==> src/rtl/serial_addsub_if.sv <==
// Operand/result handshake bundle for serial_addsub.
// The producer/consumer side uses the master modport, the arithmetic block uses slave.
// The ovf line exists only when SERIAL_ADDSUB_OVF_EN is defined.
interface serial_addsub_if #(
  parameter int WIDTH = 8
);
  logic             in_valid;
  logic             in_ready;
  logic [WIDTH-1:0] a;
  logic [WIDTH-1:0] b;
  logic             sub;
  logic             out_valid;
  logic             out_ready;
  logic [WIDTH-1:0] result;
  logic             cout;
  logic             busy;
`ifdef SERIAL_ADDSUB_OVF_EN
  logic             ovf;
`endif

  modport master (
    output in_valid, a, b, sub, out_ready,
`ifdef SERIAL_ADDSUB_OVF_EN
    input  ovf,
`endif
    input  in_ready, out_valid, result, cout, busy
  );

  modport slave (
    input  in_valid, a, b, sub, out_ready,
`ifdef SERIAL_ADDSUB_OVF_EN
    output ovf,
`endif
    output in_ready, out_valid, result, cout, busy
  );
endinterface

==> src/rtl/serial_addsub.sv <==
// Bit-serial WIDTH-bit adder/subtractor, LSB first, one carry/borrow flip-flop.
// One operand set is accepted in IDLE, WIDTH RUN cycles process one bit each,
// and the result is held in DONE until the consumer takes it.
// Optional signed-overflow output: define SERIAL_ADDSUB_OVF_EN.
module serial_addsub #(
  parameter int WIDTH = 8
) (
  input logic            clk,
  input logic            rst_n,
  serial_addsub_if.slave bus
);

  localparam int CW = (WIDTH > 2) ? $clog2(WIDTH) : 1;

  typedef enum logic [1:0] {
    IDLE = 2'd0,
    RUN  = 2'd1,
    DONE = 2'd2
  } state_t;

  state_t           state_q, state_d;
  logic [WIDTH-1:0] aSh_q, aSh_d;
  logic [WIDTH-1:0] bSh_q, bSh_d;
  logic             sub_q, sub_d;
  logic [WIDTH-1:0] result_q, result_d;
  logic             carry_q, carry_d;
  logic             cout_q, cout_d;
  logic [CW-1:0]    cnt_q, cnt_d;
`ifdef SERIAL_ADDSUB_OVF_EN
  logic             ovf_q, ovf_d;
`endif

  logic aBit, bBit, halfX, genTerm, propTerm, bitOut, carryNext;

  // Per-bit cell: half-add/half-sub terms combined into a full adder or subtractor
  always_comb begin
    aBit      = aSh_q[0];
    bBit      = bSh_q[0];
    halfX     = aBit ^ bBit;
    genTerm   = sub_q ? (~aBit & bBit) : (aBit & bBit);
    propTerm  = sub_q ? (~halfX & carry_q) : (halfX & carry_q);
    bitOut    = halfX ^ carry_q;
    carryNext = genTerm | propTerm;
  end

  // Next-state and datapath updates for the IDLE -> RUN -> DONE sequence
  always_comb begin
    state_d  = state_q;
    aSh_d    = aSh_q;
    bSh_d    = bSh_q;
    sub_d    = sub_q;
    result_d = result_q;
    carry_d  = carry_q;
    cout_d   = cout_q;
    cnt_d    = cnt_q;
`ifdef SERIAL_ADDSUB_OVF_EN
    ovf_d    = ovf_q;
`endif
    unique case (state_q)
      IDLE: begin
        if (bus.in_valid) begin
          aSh_d   = bus.a;
          bSh_d   = bus.b;
          sub_d   = bus.sub;
          carry_d = 1'b0;
          cnt_d   = '0;
          state_d = RUN;
        end
      end
      RUN: begin
        aSh_d    = {1'b0, aSh_q[WIDTH-1:1]};
        bSh_d    = {1'b0, bSh_q[WIDTH-1:1]};
        result_d = {bitOut, result_q[WIDTH-1:1]};
        carry_d  = carryNext;
        cnt_d    = cnt_q + CW'(1);
        if (cnt_q == CW'(WIDTH - 1)) begin
          cout_d  = carryNext;
`ifdef SERIAL_ADDSUB_OVF_EN
          ovf_d   = carry_q ^ carryNext;
`endif
          state_d = DONE;
        end
      end
      DONE: begin
        if (bus.out_ready) begin
          state_d = IDLE;
        end
      end
      default: begin
        state_d = IDLE;
      end
    endcase
  end

  // State and datapath registers; reset aborts any operation in flight
  always_ff @(posedge clk or negedge rst_n) begin
    if (!rst_n) begin
      state_q  <= IDLE;
      aSh_q    <= '0;
      bSh_q    <= '0;
      sub_q    <= 1'b0;
      result_q <= '0;
      carry_q  <= 1'b0;
      cout_q   <= 1'b0;
      cnt_q    <= '0;
`ifdef SERIAL_ADDSUB_OVF_EN
      ovf_q    <= 1'b0;
`endif
    end else begin
      state_q  <= state_d;
      aSh_q    <= aSh_d;
      bSh_q    <= bSh_d;
      sub_q    <= sub_d;
      result_q <= result_d;
      carry_q  <= carry_d;
      cout_q   <= cout_d;
      cnt_q    <= cnt_d;
`ifdef SERIAL_ADDSUB_OVF_EN
      ovf_q    <= ovf_d;
`endif
    end
  end

  assign bus.in_ready  = (state_q == IDLE);
  assign bus.out_valid = (state_q == DONE);
  assign bus.busy      = (state_q != IDLE);
  assign bus.result    = result_q;
  assign bus.cout      = cout_q;
`ifdef SERIAL_ADDSUB_OVF_EN
  assign bus.ovf       = ovf_q;
`endif

endmodule

==> src/flat_wrapper.sv <==
// flat-port wrapper written by rule: the top's interface ports become plain ports
module serial_addsub_flat 
#(
  parameter int WIDTH = 8
)
  (clk, rst_n, bus_in_valid, bus_a, bus_b, bus_sub, bus_out_ready, bus_in_ready, bus_out_valid, bus_result, bus_cout, bus_busy);
  serial_addsub_if #(.WIDTH(WIDTH)) bus_i ();
  input logic clk;
  input logic rst_n;
  input wire logic [$bits(bus_i.in_valid)-1:0] bus_in_valid;
  input wire logic [$bits(bus_i.a)-1:0] bus_a;
  input wire logic [$bits(bus_i.b)-1:0] bus_b;
  input wire logic [$bits(bus_i.sub)-1:0] bus_sub;
  input wire logic [$bits(bus_i.out_ready)-1:0] bus_out_ready;
  output wire logic [$bits(bus_i.in_ready)-1:0] bus_in_ready;
  output wire logic [$bits(bus_i.out_valid)-1:0] bus_out_valid;
  output wire logic [$bits(bus_i.result)-1:0] bus_result;
  output wire logic [$bits(bus_i.cout)-1:0] bus_cout;
  output wire logic [$bits(bus_i.busy)-1:0] bus_busy;
  assign bus_i.in_valid = bus_in_valid;
  assign bus_i.a = bus_a;
  assign bus_i.b = bus_b;
  assign bus_i.sub = bus_sub;
  assign bus_i.out_ready = bus_out_ready;
  assign bus_in_ready = bus_i.in_ready;
  assign bus_out_valid = bus_i.out_valid;
  assign bus_result = bus_i.result;
  assign bus_cout = bus_i.cout;
  assign bus_busy = bus_i.busy;
  serial_addsub #(.WIDTH(WIDTH)) u_core (.clk(clk), .rst_n(rst_n), .bus(bus_i));
endmodule
==> config.mk <==
export PLATFORM = ihp-sg13g2
export DESIGN_NAME = serial_addsub_flat
export DESIGN_NICKNAME = d
export VERILOG_FILES = /design/src/rtl/serial_addsub_if.sv /design/src/rtl/serial_addsub.sv /design/src/flat_wrapper.sv
export SDC_FILE = /design/constraint.sdc
export NUM_CORES = 1
export LEC_CHECK = 0
export BUFFER_PORTS_ARGS = -buffer_cell sg13g2_buf_2
export CORE_AREA = 25 25 101 104
export CTS_CLUSTER_DIAMETER = 30
export DETAILED_ROUTE_END_ITERATION = 10
export DIE_AREA = 0 0 126 129
export PLACE_DENSITY = 0.75
export SYNTH_ARGS = -nofsm -noshare
export SYNTH_HDL_FRONTEND = slang
export SYNTH_SLANG_ARGS = --single-unit
==> constraint.sdc <==
create_clock -name clk -period 0.9 [get_ports clk]
set_input_delay 0.18 -clock clk [delete_from_list [all_inputs] [get_ports clk]]
set_output_delay 0.18 -clock clk [all_outputs]
set_load 0.01 [all_outputs]
==> ihp-sg13g2_excerpts/config.mk <==
# Excerpt of ihp-sg13g2/config.mk
# The design's config.mk overrides what is set with ?=.
export DONT_USE_CELLS += \
sg13g2_lgcp_1 \
sg13g2_sighold \
sg13g2_slgcp_1 \
sg13g2_dfrbp_2
export MIN_ROUTING_LAYER    ?= Metal2
export MAX_ROUTING_LAYER    ?= Metal5
==> ihp-sg13g2_excerpts/tech.lef <==
# Excerpt of ihp-sg13g2/lef/sg13g2_tech.lef
LAYER Metal1
  TYPE ROUTING ;
  DIRECTION HORIZONTAL ;
  PITCH 0.42 ;
  WIDTH 0.16 ;
END Metal1
LAYER Metal2
  TYPE ROUTING ;
  DIRECTION VERTICAL ;
  PITCH 0.48 ;
  WIDTH 0.20 ;
END Metal2
LAYER Metal3
  TYPE ROUTING ;
  DIRECTION HORIZONTAL ;
  PITCH 0.42 ;
  WIDTH 0.20 ;
END Metal3
LAYER Metal4
  TYPE ROUTING ;
  DIRECTION VERTICAL ;
  PITCH 0.48 ;
  WIDTH 0.20 ;
END Metal4
LAYER Metal5
  TYPE ROUTING ;
  DIRECTION HORIZONTAL ;
  PITCH 0.42 ;
  WIDTH 0.20 ;
END Metal5
# Excerpt of ihp-sg13g2/lef/sg13g2_stdcell.lef
SITE CoreSite
  CLASS CORE ;
  SIZE 0.48 BY 3.78 ;
END CoreSite
==> ihp-sg13g2_excerpts/setRC.tcl <==
# Excerpt of ihp-sg13g2/setRC.tcl
# Resistance in kohm and capacitance in pF, per um of wire. Final timing uses extracted values instead.
set_layer_rc -layer Metal2 -resistance 2.53519E-03 -capacitance 1.69121E-04
set_layer_rc -layer Metal3 -resistance 1.54329E-03 -capacitance 1.82832E-04
set_layer_rc -layer Metal4 -resistance 6.31424E-04 -capacitance 1.66454E-04
set_layer_rc -layer Metal5 -resistance 6.84051E-04 -capacitance 8.57431E-05
set_wire_rc -signal -resistance 2.07259E-03 -capacitance 1.73072E-04
set_wire_rc -clock -resistance 2.48603E-03 -capacitance 1.44812E-04
==> ihp-sg13g2_excerpts/cells.lib <==
/* An excerpt, not the whole library; the values are those that the flow read. It holds, for a
   selection of cell families, the type with the most total area after synthesis of the first run.
   Some cells of the worst setup path after synthesis of the first run are included. Delay tables
   are given for some arcs of that path, cut to the rows and columns near its slews and loads.
   Everything else is left out. */
/* ihp-sg13g2/lib/sg13g2_stdcell_typ_1p20V_25C.lib */
library (sg13g2_stdcell_typ_1p20V_25C) {
  delay_model : table_lookup;
  capacitive_load_unit (1,pf);
  leakage_power_unit : "1pW";
  time_unit : "1ns";
  voltage_unit : "1V";
  nom_temperature : 25;
  nom_voltage : 1.2;
  operating_conditions (sg13g2_stdcell_typ_1p20V_25C) {
    process : 1;
    temperature : 25;
    voltage : 1.2;
  }
  lu_table_template (TIMING_DELAY_7x7ds1) {
    variable_1 : input_net_transition;
    variable_2 : total_output_net_capacitance;
  }
  cell (sg13g2_a21oi_1) {
    area : 9.072;
    cell_leakage_power : 114.477;
    pin (Y) {
      direction : "output";
      function : "!((A1*A2)+B1)";
      max_capacitance : 0.3;
      timing () {
        related_pin : "A2";
        timing_sense : negative_unate;
        timing_type : combinational;
        cell_fall (TIMING_DELAY_7x7ds1) {
          index_1 ("0.0966, 0.174");
          index_2 ("0.001, 0.0234");
          values ( \
            "0.0725252, 0.175583", \
            "0.0914559, 0.207923" \
          );
        }
      }
    }
    pin (A1) {
      direction : "input";
      capacitance : 0.00301392;
    }
    pin (A2) {
      direction : "input";
      capacitance : 0.00304949;
    }
    pin (B1) {
      direction : "input";
      capacitance : 0.00287829;
    }
  }
  cell (sg13g2_buf_1) {
    area : 7.2576;
    pin (X) {
      direction : "output";
      function : "A";
      max_capacitance : 0.3;
      timing () {
        related_pin : "A";
        timing_sense : positive_unate;
        timing_type : combinational;
        cell_rise (TIMING_DELAY_7x7ds1) {
          index_1 ("0.0186, 0.0966");
          index_2 ("0.0234, 0.039");
          values ( \
            "0.115315, 0.158891", \
            "0.149228, 0.192875" \
          );
        }
      }
    }
    pin (A) {
      direction : "input";
      capacitance : 0.00226339;
    }
  }
  cell (sg13g2_dfrbpq_1) {
    area : 48.9888;
    cell_leakage_power : 510.516;
    pin (Q) {
      direction : "output";
      function : "IQ";
      max_capacitance : 0.3;
    }
    pin (CLK) {
      direction : "input";
      capacitance : 0.00276968;
    }
    pin (D) {
      direction : "input";
      capacitance : 0.00141962;
    }
    pin (RESET_B) {
      direction : "input";
      capacitance : 0.00508666;
    }
    ff (IQ,IQN) {
      clear : "RESET_B'";
      clocked_on : "CLK";
      next_state : "D";
    }
  }
  cell (sg13g2_mux2_1) {
    area : 18.144;
    cell_leakage_power : 246.339;
    pin (X) {
      direction : "output";
      function : "(!S*A0)+(S*A1)";
      max_capacitance : 0.3;
    }
    pin (A0) {
      direction : "input";
      capacitance : 0.00278055;
    }
    pin (A1) {
      direction : "input";
      capacitance : 0.00288461;
    }
    pin (S) {
      direction : "input";
      capacitance : 0.00505031;
    }
  }
  cell (sg13g2_nand2_1) {
    area : 7.2576;
    cell_leakage_power : 81.2456;
    pin (Y) {
      direction : "output";
      function : "!(A*B)";
      max_capacitance : 0.3;
    }
    pin (A) {
      direction : "input";
      capacitance : 0.00288593;
    }
    pin (B) {
      direction : "input";
      capacitance : 0.00297812;
    }
  }
  cell (sg13g2_nand2_2) {
    area : 10.8864;
    pin (Y) {
      direction : "output";
      function : "!(A*B)";
      max_capacitance : 0.6;
      timing () {
        related_pin : "B";
        timing_sense : negative_unate;
        timing_type : combinational;
        cell_rise (TIMING_DELAY_7x7ds1) {
          index_1 ("0.0186, 0.0966, 0.174");
          index_2 ("0.001, 0.0468, 0.078");
          values ( \
            "0.0246127, 0.0903247, 0.133784", \
            "0.0487727, 0.133504, 0.17829", \
            "0.0611994, 0.168046, 0.21761" \
          );
        }
      }
    }
    pin (A) {
      direction : "input";
      capacitance : 0.00559162;
    }
    pin (B) {
      direction : "input";
      capacitance : 0.00571313;
    }
  }
  cell (sg13g2_o21ai_1) {
    area : 9.072;
    cell_leakage_power : 126.64;
    pin (Y) {
      direction : "output";
      function : "!((A1+A2)*B1)";
      max_capacitance : 0.3;
      timing () {
        related_pin : "A2";
        timing_sense : negative_unate;
        timing_type : combinational;
        cell_rise (TIMING_DELAY_7x7ds1) {
          index_1 ("0.0186, 0.0966");
          index_2 ("0.001, 0.0234");
          values ( \
            "0.0584838, 0.216364", \
            "0.0878974, 0.251992" \
          );
        }
      }
    }
    pin (A1) {
      direction : "input";
      capacitance : 0.00337155;
    }
    pin (A2) {
      direction : "input";
      capacitance : 0.0033406;
    }
    pin (B1) {
      direction : "input";
      capacitance : 0.00320963;
    }
  }
}
# After elaboration in Yosys (flattened, before gate mapping)
# Index checks and enable logic that the tools add are counted.
[op_classes]
eq_ne = 6
n_reduce_logical = 7
mux = 14
bitwise = 9
addsub = 1
[op_table]
columns = ["op", "count"]
rows = [
  ["$pmux W8 S2", 2],
  ["$mux W8", 2],
  ["$mux W2", 3],
  ["$pmux W2 S3", 1],
  ["$pmux W3 S2", 1],
  ["$reduce_and A2 Y1", 3],
  ["$and A1 B1 Y1", 4],
  ["$ne A2 B2 Y1 const B", 2],
  ["$reduce_bool A2 Y1", 2],
  ["$add A3 B1 Y3 const B", 1],
  ["$eq A3 B3 Y1 const B", 1],
  ["$mux W1", 3],
  ["$mux W3", 1],
  ["$reduce_and A3 Y1", 1],
  ["$eq A2 B1 Y1 const B", 1],
  ["$eq A2 B2 Y1 const B", 1],
  ["$logic_not A2 Y1", 1],
  ["$ne A2 B1 Y1 const B", 1],
  ["$not A1 Y1", 2],
  ["$pmux W1 S2", 1],
  ["$xor A1 B1 Y1", 2],
  ["$or A1 B1 Y1", 1],
]
[word_totals]
input_bits = 21
reg_bits = 32
elab_cells = 45

# Longest topological paths before layout
# Gate-level depths: netlist of the first run.
[logic_depth]
word_depth = 6
mapped_depth = 6

# Worst setup path after synthesis of the first run
# Ideal clock, no wire load.
[synth_timing]
path_kind = "register to register"
start = "register u_core.state_q[1]"
end = "register u_core.aSh_q[0]"
synth_period_minus_slack_ps = 837
slack_ps = 63
t_required_ps = 772
setup_ps = 128
n_path_buf = 1
arrival_ps = 710
path_stages_with_launch = 6
cell_sequence = "dfrbpq_1 > inv_1 > nand2_2 > buf_1 > a21oi_1 > o21ai_1"
[synth_via]
elab_chain_len = 3
elab_cells_between_ends = 6
classes_between = "2 x eq/ne; 1 x mux; 3 x reduce/logical"
[synth_lines]
columns = ["element", "line", "text"]
rows = [
  ["from (decl)", "serial_addsub.sv:21", "state_t state_q, state_d;"],
  ["from (signal assigned)", "serial_addsub.sv:110", "state_q <= state_d;"],
  ["$eq A2 B1 Y1 or $logic_not A2 Y1 (tied branches)", "serial_addsub.sv:59", "unique case (state_q)"],
  ["$reduce_bool A2 Y1 (no source line) or $ne A2 B2 Y1 (tied branches)", "--", ""],
  ["$reduce_and A2 Y1 (no source line)", "--", ""],
  ["to (signal assigned)", "serial_addsub.sv:111", "aSh_q <= aSh_d;"],
  ["to (decl)", "serial_addsub.sv:22", "logic [WIDTH-1:0] aSh_q, aSh_d;"],
]
# Several ways; a longest one is shown, not always the timed one.
# A chain may end at the register's enable or synchronous reset.

# Worst setup path in the final report of the first run
[layout_timing]
start = "register u_core.state_q[0]"
end = "output port bus_in_ready"
[layout_via]
elab_chain_len = 1
[layout_lines]
columns = ["element", "line", "text"]
rows = [
  ["$logic_not A2 Y1", "serial_addsub.sv:124", "assign bus.in_ready = (state_q == IDLE);"],
  ["to (decl)", "flat_wrapper.sv:15", "output wire logic [$bits(bus_i.in_ready)-1:0] bus_in_ready;"],
]
# No other way between the ends.

# The excerpt's cells in the synthesized netlist of the first run
[synth_cells_by_type]
columns = ["cell_type", "count", "total_area_um2"]
rows = [
  ["dfrbpq_1", 32, 1567.6],
  ["mux2_1", 10, 181.4],
  ["o21ai_1", 20, 181.4],
  ["nand2_1", 21, 152.4],
  ["a21oi_1", 16, 145.2],
  ["buf_1", 2, 14.5],
  ["nand2_2", 1, 10.9],
  ["types not in the excerpt (15)", 45, 438.9],
  ["all cells", 147, 2692.4],
]

# Worst setup path after synthesis of the first run, arc by arc
# Ideal clock, no wire load.
[synth_path_start]
path_kind = "register to register"
launch_clock_arrival_ns = 0.0000
[synth_path_arcs]
columns = ["cell_type", "pins", "edges", "in_slew_ns", "fanout", "load_pF", "cell_delay_ns"]
rows = [
  ["dfrbpq_1", "CLK->Q", "rise->rise", 0.0000, 8, 0.0260, 0.2196],
  ["inv_1", "A->Y", "rise->fall", 0.1135, 3, 0.0114, 0.0808],
  ["nand2_2", "B->Y", "fall->rise", 0.0581, 9, 0.0271, 0.0797],
  ["buf_1", "A->X", "rise->rise", 0.0735, 10, 0.0316, 0.1621],
  ["a21oi_1", "A2->Y", "rise->fall", 0.1370, 1, 0.0032, 0.0930],
  ["o21ai_1", "A2->Y", "fall->rise", 0.0526, 1, 0.0014, 0.0742],
]
[synth_capture]
arrival_ns = 0.7095
t_required_ns = 0.7725
slack_ns = 0.0630

==> reports/qor.txt, run 1 <==
CTS root buffer - buf_4
Metal4 Wirelength - 46 microns
Setup CP Type - reg -> out
Drt total wl - 5040 microns
Hold Crit Class - in -> reg
Maximum VDD drop - 6.88 mV
Layout Skew - 0.00345 ns
Failing checks - negative setup slack
Setup crit start kind - flop
Worst-path fanout max - 3
Highest-delay cell along the critical path - dfrbpq_2
Top Ports - 33
Post-Synthesis Cell Area - 2690 sq um
Total GRT Usage - 4.55%
Setup TNS - -0.0122 ns
CTS Sinks - 32
Core area - 5700 sq um
Worst skew pair latency - 0.21 ns
Die extent in y - 129 microns
Synth Net Count - 168
Static leakage - 167 nW
WL/cell - 24.5 microns
Max Cap Viol - 0
RSZ-0062 raised after global routing - yes
Tmin final - 0.912 ns
Hold Buf Count CTS - 0
Mean area per synthesized cell - 18.3 sq um
IO buf count - 32
Power Density - 1680 nW/um^2
Metal3 WL - 2340 microns
Most frequent cells in the layout - 41 x buf_2, 30 x dfrbpq_1, 21 x nand2_1
Delay-heaviest family, CP - flip-flops
Max-fanout violation count - 0
YS warnings - 1
Routability congestion estimate - 0.519
Post-synthesis cell count - 147
Gr ovfl total - 0
Final setup viols - 1
Pin count of the biggest net entering global routing - 9
CP bufs+invs - 3
Slew Viols, Final - 0
Cells after DPL - 190
Slew HR - 91.6%
Drt drc - 0
Finished Layout Cells - 206
Number of H-tree levels - 3
Clock-pin slew on the worst setup and hold paths - 0.04 ns
Filler cells - 324
Data arrival, critical path - 0.73 ns
Routed vias - 1192
Worst path cell trace - buf_8, or2_1, inv_2, buf_2
DP Wirelength - 3870 microns
Post-synthesis cell type count - 22
Clock buffer depth - 2
FP Rows - 20
Ant diodes - 0
Tightest Pin Transition - 0.212 ns
Status - finished with violations
Number of global-route vias before repair - 1257
CTS tree - done
Layout area overhead - 23.4%
Num tapcells - 0
Cts bufs inserted - 9
Commonest non-fill, non-tap cell in the layout - buf_2
Register bit total from synthesis - 32
Hold Vio Cnt, Final - 0
Total Die Area - 16300 sq um
Initial Util - 47.3%
Initial antenna violation count - 0
Max Freq - 1100 MHz
DRC marker count from the first detailed-route iteration - 40
Share of cells above drive strength 1 - 30.1%
Crit share post-route - 101%
Critical Path RT - 0.72 ns
Largest stage delay, worst path - 0.20 ns
Die width - 126 microns
Register area share after synthesis - 58.2%
Setup WS post-layout - -0.0122 ns
First-pass GRT wire length - 7940 microns
Metal2 WL - 2660 microns
Crit path capture type - output pin
ANT nets after route - 0
DR pass1 iterations - 4
Drt via density - 5.79
NumNets Final - 229
metrics by stage:
stage               power [mW]  instance area, sq um  worst slack (ns)  util [%]  hold WS (ns)
floorplan                 4.17                  2690            0.0630         -         0.262
global placement          4.66                  3090            0.0499      54.2         0.269
detailed placement        4.76                  3090            0.0202      54.2         0.276
CTS                       5.50                  3260           -0.0245      57.2         0.145
global route              5.92                  3320           -0.0683      58.3         0.143
finish                    5.58                  3320           -0.0122      58.3         0.152
final cells by class:
class / instances / area, sq um / share of cell area (%)
Timing Repair Buffer: 58 / 582 / 17.5
Multi-Input combinational cell: 102 / 1010 / 30.4
Sequential cell: 32 / 1570 / 47.3
Clock buffer: 9 / 131 / 3.93
Inverter: 5 / 29.0 / 0.874
synth_stat cells, drive strengths merged:
library cell | count | area (sq um)
nand2b | 1 | 9.07
dfrbpq | 32 | 1570
mux2 | 10 | 181
inv | 5 | 27.2
xor2 | 2 | 29.0
nand4 | 2 | 21.8
a21oi | 16 | 145
and2 | 14 | 127
or2 | 1 | 9.07
buf | 8 | 88.9
nor2 | 5 | 36.3
a21o | 2 | 25.4
a22oi | 4 | 43.4
nand2 | 22 | 163
o21ai | 20 | 181
nor2b | 2 | 21.8
xnor2 | 1 | 14.5
per-layer routing:
metal | part of all wire [%] | global-route usage [%]
Metal4 | 0.91 | 0
Metal3 | 46 | 7.46
Metal2 | 53 | 11.2
Metal5 | 0 | 0
flip-flops by register name, indices dropped and copies added, names as in the netlist:
name / count
u_core.cnt_q: 3
u_core.bSh_q: 8
u_core.carry_q: 1
u_core.state_q: 2
u_core.aSh_q: 8
u_core.sub_q: 1
u_core.bus.cout: 1
u_core.bus.result: 8
kinds of logic after synthesis:
| kind of cell | synth area share, % |
|---|---|
| AND/OR/NAND/NOR | 14.4 |
| buffers and inverters | 4.31 |
| multiplexers | 6.74 |
| flip-flops | 58.2 |
| XOR/XNOR | 1.62 |
| AO/OA/AOI/OAI | 14.7 |
worst paths after layout:
kind | startpoint | endpoint | cells past startpoint | slack, ns
min | bus_sub | u_core.sub_q | 2 | 0.15
max reg2reg | u_core.state_q[0] | u_core.aSh_q[0] | 6 | 0.01
max | u_core.state_q[0] | bus_in_ready | 4 | -0.01
max in group asynchronous | rst_n | u_core.bus.result[4] | 2 | 0.42
min reg2reg | u_core.aSh_q[1] | u_core.aSh_q[1] | 2 | 0.28
min in group asynchronous | rst_n | u_core.bSh_q[0] | 1 | 0.20
repair_timing:
| item | in CTS | in global routing |
|---|---|---|
| resized for setup | 4 | 9 |
| pin swaps | 1 | 3 |
| setup buffers | 3 | 4 |
| cloned | 0 | 0 |
| endpoints found under the setup margin | 3 | 15 |
power breakdown:
group / total (mW) / internal (mW) / switching (mW)
sequential: 3.10 / 2.82 / 0.284
clock: 0.687 / 0.365 / 0.322
combinational: 1.79 / 0.971 / 0.819
(Power assumes the default switching activity.)
==> run 2: changes to the inputs <==
CTS_CLUSTER_SIZE = 8   (was unset)
PLACE_DENSITY = 0.72   (was 0.75)
==> run 2 against run 1 <==
Fmax rose by 1.3%. Via count is 0.34% lower. The flow still finishes with violations (negative setup slack). Flip-flop and latch count unchanged. Final cell count is 0.49% lower. Non-clock buffer count is 1 lower.
==> reports/qor.txt, run 2 (synthesized netlist as in run 1, its figures left out) <==
Drt drc - 0 (unchanged)
Hold Vio Cnt, Final - 0 (unchanged)
Setup TNS - -0.000473 ns (+0.0117 ns)
DP Wirelength - 3940 microns (+1.7%)
Reg2reg start - u_core.state_q[0]
CP Capture Point - bus_in_ready
NumNets Final - 228 (-0.44%)
FP Rows - 20 (unchanged)
Gr ovfl total - 0 (unchanged)
Failing checks - negative setup slack
Critical Path RT - 0.72 ns (about the same)
CTS tree - done
Setup WS post-layout - -0.000473 ns (+0.0117 ns)
Crit share post-route - 100% (-1.3 points)
Initial Util - 47.3% (unchanged)
Cts bufs inserted - 9 (unchanged)
Maximum VDD drop - 10.9 mV (+59%)
CTS Sinks - 32 (unchanged)
Layout Skew - 0.00334 ns (-0.000107 ns)
Layout area overhead - 26.0%
Clock buffer depth - 2 (unchanged)
Drt via density - 5.80 (+0.15%)
Clock-pin slew on the worst setup and hold paths - 0.04 ns (about the same)
Top Ports - 33 (unchanged)
Worst-path fanout max - 4 (+1)
Data arrival, critical path - 0.72 ns (about the same)
Post-route cell area - 3390 sq um (+2.1%)
WL/cell - 24.9 microns (+1.9%)
Number of global-route vias before repair - 1227 (-2.4%)
Routed vias - 1188 (-0.34%)
Status - finished with violations
Placement Setup Slack - -0.0531 ns (-0.0733 ns)
Total GRT Usage - 4.59% (+0.044 points)
Cells after DPL - 191 (+0.53%)
Fin Hold WS - 0.149 ns (-0.00296 ns)
Worst Setup SP - u_core.state_q[0]
Die extent in y - 129 microns (unchanged)
Die width - 126 microns (unchanged)
Tmin final - 0.900 ns (-0.0117 ns)
Worst skew pair latency - 0.22 ns (about the same)
Core area - 5700 sq um (unchanged)
DR pass1 iterations - 4 (unchanged)
Drt total wl - 5110 microns (+1.4%)
Slew HR - 91.9% (+0.30 points)
Dpl cell area - 3120 sq um (+0.94%)
Total Die Area - 16300 sq um (unchanged)
Slew Viols, Final - 0 (unchanged)
RSZ-0062 raised after global routing - yes
Setup crit start kind - flop
Register-to-Register Path Depth - 6 (unchanged)
Max Freq - 1110 MHz (+1.3%)
Pin count of the biggest net entering global routing - 9 (unchanged)
Most frequent cells in the layout - 37 x buf_2, 31 x dfrbpq_1, 21 x nand2_1
Hold Crit Class - in -> reg
Post-layout util - 59.6% (+1.2 points)
CTS root buffer - buf_4
R2r setup slk - 0.02 ns (about the same)
Ant diodes - 0 (unchanged)
Max Cap Viol - 0 (unchanged)
Overall power - 5.71 mW (+2.4%)
Finished Layout Cells - 205 (-0.49%)
Tightest Pin Transition - 0.204 ns (-0.00752 ns)
First-pass GRT wire length - 7930 microns (about the same)
Power Density - 1680 nW/um^2 (+0.27%)
Crit path capture type - output pin
Number of H-tree levels - 3 (unchanged)
Static leakage - 166 nW (-0.66%)
IO buf count - 32 (unchanged)
Num tapcells - 0 (unchanged)
Final setup viols - 1 (unchanged)
Hold Buf Count CTS - 0 (unchanged)
Initial antenna violation count - 0 (unchanged)
DRC marker count from the first detailed-route iteration - 53 (+33%)
ANT nets after route - 0 (unchanged)
Setup CP Type - reg -> out
Routability congestion estimate - 0.517 (-0.27%)
Share of cells above drive strength 1 - 28.8% (-1.3 points)
Reg2reg end - u_core.aSh_q[2]
Max-fanout violation count - 0 (unchanged)
Commonest non-fill, non-tap cell in the layout - buf_2
==> run 2: cell types whose count changed in the layout (fill, tap and decap cells not counted) <==
cell      delta
buf_2        -4
buf_16       +2
buf_1        +1
buf_4        -1
buf_8        +1
dfrbpq_1     +1
dfrbpq_2     -1
inv_1        +1
inv_2        -1
nor2_1       -1
nor2_2       +1
==> run 2: routing by layer <==
metal	routed length (microns)	vias to the layer above	share of wire [%]	global-route usage (%)
Metal5	0	-	0	0
Metal4	42	0	0.82	0
Metal3	2100	12	41	6.73
Metal2	2970	535	58	12.4
Metal1	-	641	-	-
==> run 2: how the worst min path moves through the flow <==
stage	startpoint	to	slack (ns)	cells after the start
after floorplan	u_core.aSh_q[1]	u_core.aSh_q[1]	0.26	2
after global placement	u_core.bSh_q[3]	u_core.bSh_q[3]	0.27	2
after detailed placement	u_core.aSh_q[4]	u_core.aSh_q[4]	0.28	2
after CTS	bus_sub	u_core.sub_q	0.15	2
after global routing	bus_sub	u_core.sub_q	0.13	2
final	bus_sub	u_core.sub_q	0.15	2
==> run 2: layout make-up <==
type,instances,area (sq um)
Inverter,5,27.2
Sequential cell,32,1570
Multi-Input combinational cell,102,1010
Clock buffer,9,131
Timing Repair Buffer,57,653
Fill cell,315,2300
==> run 2: what timing repair did <==
action / CTS / global route
endpoints found under the setup margin: 14 / 27
pin swaps: 1 / 2
setup buffers: 2 / 3
resized for setup: 3 / 12
==> run 2: power by group <==
group	switching, mW	internal [mW]
clock network	0.319	0.364
registers	0.278	2.82
logic	0.830	1.10
total	1.43	4.29
==> run 2: critical path, stage by stage (launching register included) <==
cell      delay (ns)
dfrbpq_2        0.20
buf_2           0.08
or2_1           0.11
inv_1           0.03
buf_2           0.08
